--- config.mk ---
export PLATFORM = ihp-sg13g2
export DESIGN_NAME = line_packetizer
export DESIGN_NICKNAME = d
export VERILOG_FILES = /design/src/rtl/line_packetizer.sv
export SDC_FILE = /design/constraint.sdc
export NUM_CORES = 2
export LEC_CHECK = 0
export BUFFER_PORTS_ARGS = -buffer_cell sg13g2_buf_4
export CAP_MARGIN = 10
export CORE_MARGIN = 18
export CORE_UTILIZATION = 50
export CTS_CLUSTER_SIZE = 6
export DETAILED_ROUTE_END_ITERATION = 8
export PLACE_DENSITY = 0.68
export SLEW_MARGIN = 10
export SYNTH_ARGS = -nofsm -noshare
export SYNTH_HDL_FRONTEND = slang
export SYNTH_SLANG_ARGS = --single-unit
--- constraint.sdc ---
create_clock -name clk -period 2.5 [get_ports clk]
set_clock_uncertainty 0.05 [all_clocks]
set_input_delay 0.5 -clock clk [delete_from_list [all_inputs] [get_ports clk]]
set_output_delay 0.5 -clock clk [all_outputs]
set_load 0.02 [all_outputs]
--- src/rtl/line_packetizer.sv ---
// Frames each CCD scan line into a byte packet (header, big-endian pixels, trailer)
// for the USB TX FIFO, buffering pixels because the pixel source cannot be stalled.
module line_packetizer #(
    parameter int          PIX_PER_LINE = 3648,
    parameter int          FIFO_AW      = 8,
    parameter logic [15:0] SYNC_WORD    = 16'hA55A
) (
    input  logic        clk,
    input  logic        rst,
    input  logic        en,
    input  logic        line_sync,
    input  logic        pix_valid,
    input  logic [15:0] pix_data,
    input  logic        tx_full,
    output logic        tx_wrreq,
    output logic [7:0]  tx_data,
    output logic [15:0] line_cnt,
    output logic [15:0] missed_lines,
    output logic        overflow,
    output logic        busy
);

    localparam int          DEPTH    = 2 ** FIFO_AW;
    localparam logic [15:0] PPL      = 16'(PIX_PER_LINE);
    localparam logic [15:0] PPL_LAST = 16'(PIX_PER_LINE - 1);

    typedef enum logic [2:0] {
        S_IDLE,
        S_HDR,
        S_PIX_HI,
        S_PIX_LO,
        S_TRL
    } state_t;

    state_t             state, state_nxt;
    logic [2:0]         idx, idx_nxt;
    logic [15:0]        k, k_nxt;
    logic [15:0]        cur_word, cur_word_nxt;
    logic               cur_from_fifo, cur_from_fifo_nxt;
    logic [15:0]        checksum, cksum_nxt;
    logic [1:0]         flags;
    logic [15:0]        pkt_line;
    logic               capture_active;
    logic [15:0]        cap_n;
    logic               emit, done, pop;
    logic [7:0]         emit_byte;

    logic [15:0]        mem [DEPTH];
    logic [FIFO_AW-1:0] wr_ptr, rd_ptr;
    logic [FIFO_AW:0]   count;
    logic               fifo_empty, fifo_full;
    logic [15:0]        fifo_head;

    logic               accept, pix_take, fifo_wr;

    assign busy       = capture_active || (state != S_IDLE);
    assign accept     = line_sync && en && !busy;
    assign pix_take   = capture_active && en && pix_valid;
    assign fifo_empty = (count == '0);
    // Occupancy is one bit wider than the pointers, so its MSB alone marks full.
    assign fifo_full  = count[FIFO_AW];
    assign fifo_wr    = pix_take && !fifo_full;
    assign fifo_head  = mem[rd_ptr];

    // NOTE: pixel storage has no reset; occupancy and pointers define what is valid,
    // and leaving the array unreset lets it map onto block RAM.
    always_ff @(posedge clk) begin
        if (fifo_wr) mem[wr_ptr] <= pix_data;
    end

    // NOTE: every signal assigned here gets a default first so no latch is inferred;
    // blocking assignments are correct in combinational logic.
    always_comb begin
        state_nxt         = state;
        idx_nxt           = idx;
        k_nxt             = k;
        cur_word_nxt      = cur_word;
        cur_from_fifo_nxt = cur_from_fifo;
        cksum_nxt         = checksum;
        emit              = 1'b0;
        emit_byte         = 8'h00;
        pop               = 1'b0;
        done              = 1'b0;
        case (state)
            S_IDLE: begin
                if (accept) begin
                    state_nxt = S_HDR;
                    idx_nxt   = '0;
                end
            end
            S_HDR: begin
                if (!tx_full) begin
                    emit = 1'b1;
                    case (idx)
                        3'd0:    emit_byte = SYNC_WORD[15:8];
                        3'd1:    emit_byte = SYNC_WORD[7:0];
                        3'd2:    emit_byte = pkt_line[15:8];
                        3'd3:    emit_byte = pkt_line[7:0];
                        3'd4:    emit_byte = PPL[15:8];
                        default: emit_byte = PPL[7:0];
                    endcase
                    if (idx == 3'd5) begin
                        state_nxt = S_PIX_HI;
                        idx_nxt   = '0;
                        k_nxt     = '0;
                    end else begin
                        idx_nxt = idx + 3'd1;
                    end
                end
            end
            S_PIX_HI: begin
                // Pad with zeros only once capture can no longer supply the word.
                if (!tx_full && (!fifo_empty || !capture_active)) begin
                    cur_word_nxt      = fifo_empty ? 16'h0000 : fifo_head;
                    cur_from_fifo_nxt = !fifo_empty;
                    emit              = 1'b1;
                    emit_byte         = cur_word_nxt[15:8];
                    state_nxt         = S_PIX_LO;
                end
            end
            S_PIX_LO: begin
                if (!tx_full) begin
                    emit      = 1'b1;
                    emit_byte = cur_word[7:0];
                    pop       = cur_from_fifo;
                    cksum_nxt = checksum + cur_word;
                    if (k == PPL_LAST) begin
                        state_nxt = S_TRL;
                        idx_nxt   = '0;
                    end else begin
                        k_nxt     = k + 16'd1;
                        state_nxt = S_PIX_HI;
                    end
                end
            end
            S_TRL: begin
                if (!tx_full) begin
                    emit = 1'b1;
                    case (idx)
                        3'd0:    emit_byte = {6'b0, flags};
                        3'd1:    emit_byte = checksum[15:8];
                        default: emit_byte = checksum[7:0];
                    endcase
                    if (idx == 3'd2) begin
                        state_nxt = S_IDLE;
                        done      = 1'b1;
                    end else begin
                        idx_nxt = idx + 3'd1;
                    end
                end
            end
            default: state_nxt = S_IDLE;
        endcase
    end

    always_ff @(posedge clk) begin
        if (rst) begin
            state          <= S_IDLE;
            idx            <= '0;
            k              <= '0;
            cur_word       <= '0;
            cur_from_fifo  <= 1'b0;
            checksum       <= '0;
            flags          <= '0;
            pkt_line       <= '0;
            capture_active <= 1'b0;
            cap_n          <= '0;
            wr_ptr         <= '0;
            rd_ptr         <= '0;
            count          <= '0;
            line_cnt       <= '0;
            missed_lines   <= '0;
            overflow       <= 1'b0;
            tx_wrreq       <= 1'b0;
            tx_data        <= '0;
        end else begin
            state         <= state_nxt;
            idx           <= idx_nxt;
            k             <= k_nxt;
            cur_word      <= cur_word_nxt;
            cur_from_fifo <= cur_from_fifo_nxt;
            checksum      <= accept ? 16'h0000 : cksum_nxt;
            tx_wrreq      <= emit;
            if (emit) tx_data <= emit_byte;
            if (done) line_cnt <= line_cnt + 16'd1;
            if (line_sync && en && busy && missed_lines != 16'hFFFF)
                missed_lines <= missed_lines + 16'd1;

            if (accept) begin
                capture_active <= 1'b1;
                cap_n          <= '0;
                flags          <= '0;
                pkt_line       <= line_cnt;
            end else if (capture_active && !en) begin
                capture_active <= 1'b0;
                flags[1]       <= 1'b1;
            end else if (pix_take) begin
                cap_n <= cap_n + 16'd1;
                if (cap_n == PPL_LAST) capture_active <= 1'b0;
                if (fifo_full) begin
                    overflow <= 1'b1;
                    flags[0] <= 1'b1;
                end
            end

            if (fifo_wr) wr_ptr <= wr_ptr + 1'b1;
            if (pop)     rd_ptr <= rd_ptr + 1'b1;
            case ({fifo_wr, pop})
                2'b10:   count <= count + 1'b1;
                2'b01:   count <= count - 1'b1;
                default: count <= count;
            endcase
        end
    end

endmodule

# Word-level counts from Yosys, hierarchy flattened
# Memories as Yosys holds them, arrays and structs flattened. A register that Yosys moved wholly into a read port is not among the register bits.
# Cells that the tools add are included.
# Widths: inputs -> output; s select.
dict set report word_totals {
  word_cells 141
  in_bits 22
  ramBits 4096
  reg_bits 157
  output_inout_bits 43
  n_memories 1
}
# memory depth word_bits read_ports rd_clocked_by_memory_dff write_ports line
set memory_table {}
lappend memory_table {mem 256 16 1 1 1 48} ;# logic [15:0] mem [DEPTH];
dict set report op_classes {
  eq_ne 24
  muxes 47
  n_reduce_logical 37
  bitwise_logic 3
  add_sub_neg 10
}
# operator n
set ops {}
lappend ops {{$mux 16} 5}
lappend ops {{$add 16x1->16 const B} 4}
lappend ops {{$mux 8} 6}
lappend ops {{$mux 3} 15}
lappend ops {{$pmux 8 s5} 1}
lappend ops {{$eq 16x12->1 const B} 2}
lappend ops {{$pmux 16 s2} 1}
lappend ops {{$pmux 8 s4} 1}
lappend ops {{$ne 2x2->1 const B} 10}
lappend ops {{$pmux 9 s2} 1}
lappend ops {{$add 16x16->16} 1}
lappend ops {{$add 8x1->8 const B} 2}
lappend ops {{$ne 16x16->1 const B} 1}
lappend ops {{$pmux 8 s2} 1}
lappend ops {{$pmux 3 s5} 1}
lappend ops {{$reduce_and 7->1} 2}
lappend ops {{$mux 1} 13}
lappend ops {{$eq 3x2->1 const B} 4}
lappend ops {{$pmux 3 s4} 1}
lappend ops {{$add 9x1->9 const B} 1}
lappend ops {{$eq 3x3->1 const B} 3}
lappend ops {{$logic_and 1x1->1} 9}
lappend ops {{$logic_not 9->1} 1}
lappend ops {{$reduce_bool 3->1} 3}
lappend ops {{18 further kinds} 32}

# Longest topological paths before layout
dict set report logic_depth {
  ltp_word 6
  depth_mapped 16
  mapped_depth_nobuf 10
}

# Worst setup path after synthesis
# OpenSTA, ideal clock, no wires.
dict set report synth_path {
  path_kind {input-to-reg}
  startpoint {input en}
  endpoint {register cap_n[15]}
  setup_ps 124
  required_ps 2326
  arrival_ps 1899
  n_path_buf 4
  path_stages 14
  slack_ps 427
  cell_sequence {buf_8 and3_2 buf_8 and4_1 buf_2 nand3_1 nor2_2 nand3_1 nor2_2 buf_4 nand4_1 nor2_2 xnor2_1 nor2_1}
}
dict set report synth_via {
  elab_chain_cells 4
  word_cells_on_any_way 9
  cone_classes {1 x bitwise; 8 x reduce/logical}
}
# item line
set synth_lines {}
lappend synth_lines {{start, declared} 10} ;# input logic en,
lappend synth_lines {{$logic_not 1->1} 194} ;# end else if (capture_active && !en) begin
lappend synth_lines {{$logic_and 1x1->1} 194}
lappend synth_lines {{$not 1->1 (no source line)} n/a}
lappend synth_lines {{$reduce_and 2->1 (no source line)} n/a}
lappend synth_lines {{end signal, assigned} 198} ;# cap_n <= cap_n + 16'd1;
lappend synth_lines {{end, declared} 44} ;# logic [15:0] cap_n;
# Several ways; a longest one is shown, not always the timed one.
# A chain may end at the register's enable or synchronous reset.

# Worst setup path after layout
dict set report layout_path {
  startpoint {input en}
  endpoint {memory mem[52][0]}
}
dict set report layout_via {
  elab_chain_cells 5
}
# item line
set layout_lines {}
lappend layout_lines {{$logic_and 1x1->1 (2 in a row)} 58} ;# assign pix_take = capture_active && en && pix_valid;
lappend layout_lines {{$logic_and 1x1->1} 62} ;# assign fifo_wr = pix_take && !fifo_full;
lappend layout_lines {{$mux 1} 68} ;# if (fifo_wr) mem[wr_ptr] <= pix_data;
lappend layout_lines {{$mux 1 (implied by the code)} 68}
lappend layout_lines {{end, declared} 48}
# Every way passes these cells.

==> flow_summary.yaml <==
routing:
  wire_per_inst_um: 40.24
  viasPerCell: 6.062
  dr.first_iter.drc_count: 5409
  ant_nets: 0
  vias: 113900
  drc_errors: 0
  wl_mm: 755.9
  first_pass_iters: 5
timing:
  drv_fanout: 6
  slew_viol_final: 0
  max_slew_margin_pct: 72.52
  fin_ws_ps: -54.78
  setup_viol: 24
  worstMarginPinSlew_ps: 689.1
  final-hold-violation-count: 0
  layout_min_cycle_time_ps: 2555
  setup_tns_ps: -513.0
  finalCritPeriodShare_pct: 102.2
  clock.fmax_mhz: 391.4
worst_hold_path:
  holdPathEnd: "mem[182][5]"
  min_from: "pix_data[5]"
  hold_class: "input pin to flop"
  worstHoldPathCells: 2
floorplanning:
  die_area_um2: 781200
  die_w_um: 883.8
  fp.dieH_um: 883.8
  io_pins: 65
  nWellTaps: 0
  row_count: 224
  start_util_pct: 50.10
  core-area_um2: 717300
cts:
  h-tree-depth: 7
  clock-root-buffer: "buf_16"
  clkSinkCount: 4261
  cts_buffer_depth: 5
  cts_tree: "done"
  cts_made_buffers: 908
  path_clk_slew_ps: 20
  clkLatencyLatePin_ps: 590
synth:
  postSynthCellCount: 12560
  avgSynthCellArea_um2: 28.63
  synth_cell_types: 40
  synth-compound-area-share_pct: 0.6874
  ys_seq_elements: 4261
  synth_comb_area_leader: "multiplexers"
  synthSimpleGateAreaFrac_pct: 1.960
  synth_xor_area_share_pct: 0.4119
  synthFlopType: "dfrbpq_1"
  yosysSeqAreaShare_pct: 58.08
  netlist_area_um2: 359400
  synthMuxAreaShare_pct: 34.86
  yosysWarnings: 1
place:
  dp_slack_ps: -292.8
  portBuffers: 64
  dp_hpwl_mm: 571.8
  routabilityCongestion: 0.4753
  place_area_um2: 406900
worst_setup_path:
  cp.arrival_ps: 2960
  worstSetupEndpointType: "flop"
  r2r_slack_ps: 90
  r2r-end: "tx_data[0]"
  critPathRequiredTime_ps: 2910
  r2r_cells: 14
  crit_type: "input pin to flop"
  worstPathMaxFanout: 8
  cp-start-kind: "input pin"
grt:
  grt_pass1_vias: 124300
  grt_overflow: 0
  antenna_found_initial: 31
  grt_max_degree: 17
  grt_use_total_pct: 12.20
  grt_pass1_wl_mm: 1075
run_status:
  status: "finished with violations"
  failed_checks: "fanout limit, setup timing"
power_and_ir_drop:
  ir_drop_v: 0.01921
  p_per_area_nw_per_um2: 390.2
  power_leakage_nw: 20400
  p_total_mw: 176.2
final_layout:
  fin_nets: 18750
  fillers: 31290
  syn_to_final_growth_pct: 25.65
  drive_gt1_share_pct: 12.69
  stdcell_area_um2: 451600
  final_core_util_pct: 62.95
run:
  maxCapViolCount: 0
per-stage QoR:
stage	cells	hold WS (ps)
after CTS	18770	18.89
after global routing	18780	10.58
final	18790	222.2
after floorplan	16820	209.6
after detailed placement	17800	246.5
after global placement	17800	240.7
critical path: stages:
cell and delay, ps:
dlygate4sd3_1 350, buf_4 130, and3_2 170, nand2b_1 110, buf_4 160, nor3_1 390, and2_1 280, buf_8 140
buf_4 110, nand2_1 230, buf_2 210, mux2_1 150
Yosys cell counts, types with 6 or more instances:
master,instances,share of area [%]
nand3_1,45,0.11
buf_4,229,0.92
mux4_1,1312,14
buf_2,578,1.5
a21oi_1,140,0.35
buf_1,741,1.5
inv_1,30,0.045
and2_1,45,0.11
nor2_2,7,0.021
or3_1,8,0.028
a221oi_1,13,0.053
dfrbpq_1,4261,58
or2_1,20,0.050
buf_8,9,0.059
a22oi_1,16,0.048
nor2b_1,33,0.083
nor3_1,23,0.058
nand4_1,11,0.033
nand2b_1,38,0.096
xnor2_1,59,0.24
a21o_1,6,0.021
nor2_1,266,0.54
nand2_1,351,0.71
xor2_1,43,0.17
mux2_1,4151,21
o21ai_1,84,0.21
power breakdown:
group | switching, mW | total (mW) | internal, mW
clock | 24.1 | 80.1 | 56.0
combinational | 2.42 | 3.34 | 0.921
sequential | 0.0959 | 92.8 | 92.7
worst max-delay path by stage:
stage / slack, ps / from / cells past startpoint / endpoint
2_1_floorplan: 430 / en / 14 / cap_n[15]
3_3_place_gp: -340 / flop / 14 / tx_data[1]
3_5_place_dp: -290 / flop / 13 / tx_data[1]
4_1_cts: -0.3 / flop / 13 / tx_data[5]
5_1_grt: -40 / flop / 15 / tx_data[6]
6_report: -50 / en / 12 / mem[52][0]
cell type report:
cell class / instances / area, um2 / area share, %
clock buffer: 966 / 43800 / 9.698
tie: 4261 / 30920 / 6.848
clock inverter: 1 / 7.258 / 0.001607
antenna: 4 / 21.77 / 0.004821
multi-input combinational: 6702 / 136400 / 30.20
sequential: 4261 / 208700 / 46.22
inverter: 35 / 206.8 / 0.04580
timing repair buffer: 2556 / 31510 / 6.976
flip-flops by register name (all words and copies together) (netlist names), 9 cells and up, named ones only:
name,cells
line_cnt,16
checksum,16
mem,4096
pkt_line,16
missed_lines,16
cur_word,16
count,9
cap_n,16
k,16
placed cells by master, fill, tap and decap left out, drive strengths merged, types with 39 or more instances in the layout:
| cell type | instances |
|---|---|
| nand3 | 45 |
| o21ai | 84 |
| and2 | 46 |
| tiehi | 4261 |
| mux2 | 4151 |
| nor2 | 273 |
| dfrbpq | 4261 |
| xnor2 | 59 |
| xor2 | 43 |
| nand2b | 39 |
| mux4 | 1312 |
| buf | 3516 |
| nand2 | 352 |
| a21oi | 140 |
logic make-up after synthesis:
logic type,Yosys count
mux,5463
flops,4261
buf+inv,1592
simple gates,878
compound gates,259
xor+xnor,102
other cells,1
layer usage:
metal | vias to the layer above | wire (um) | track usage [%]
Metal1 | 59060 | - | -
Metal2 | 53340 | 385100 | 28.00
Metal3 | 1430 | 353400 | 20.97
Metal4 | 48 | 14750 | 0.2636
Metal5 | - | 2596 | 0.1249
what timing repair did:
action / in CTS / in global routing
hold endpoints to repair: 10 / 2
hold buffers: 5 / 1
setup endpoints to repair: 19 / 24
setup buffers: 1 / 12
gates resized for setup: 40 / 55
Note: power is estimated with default switching activity, not from simulation.
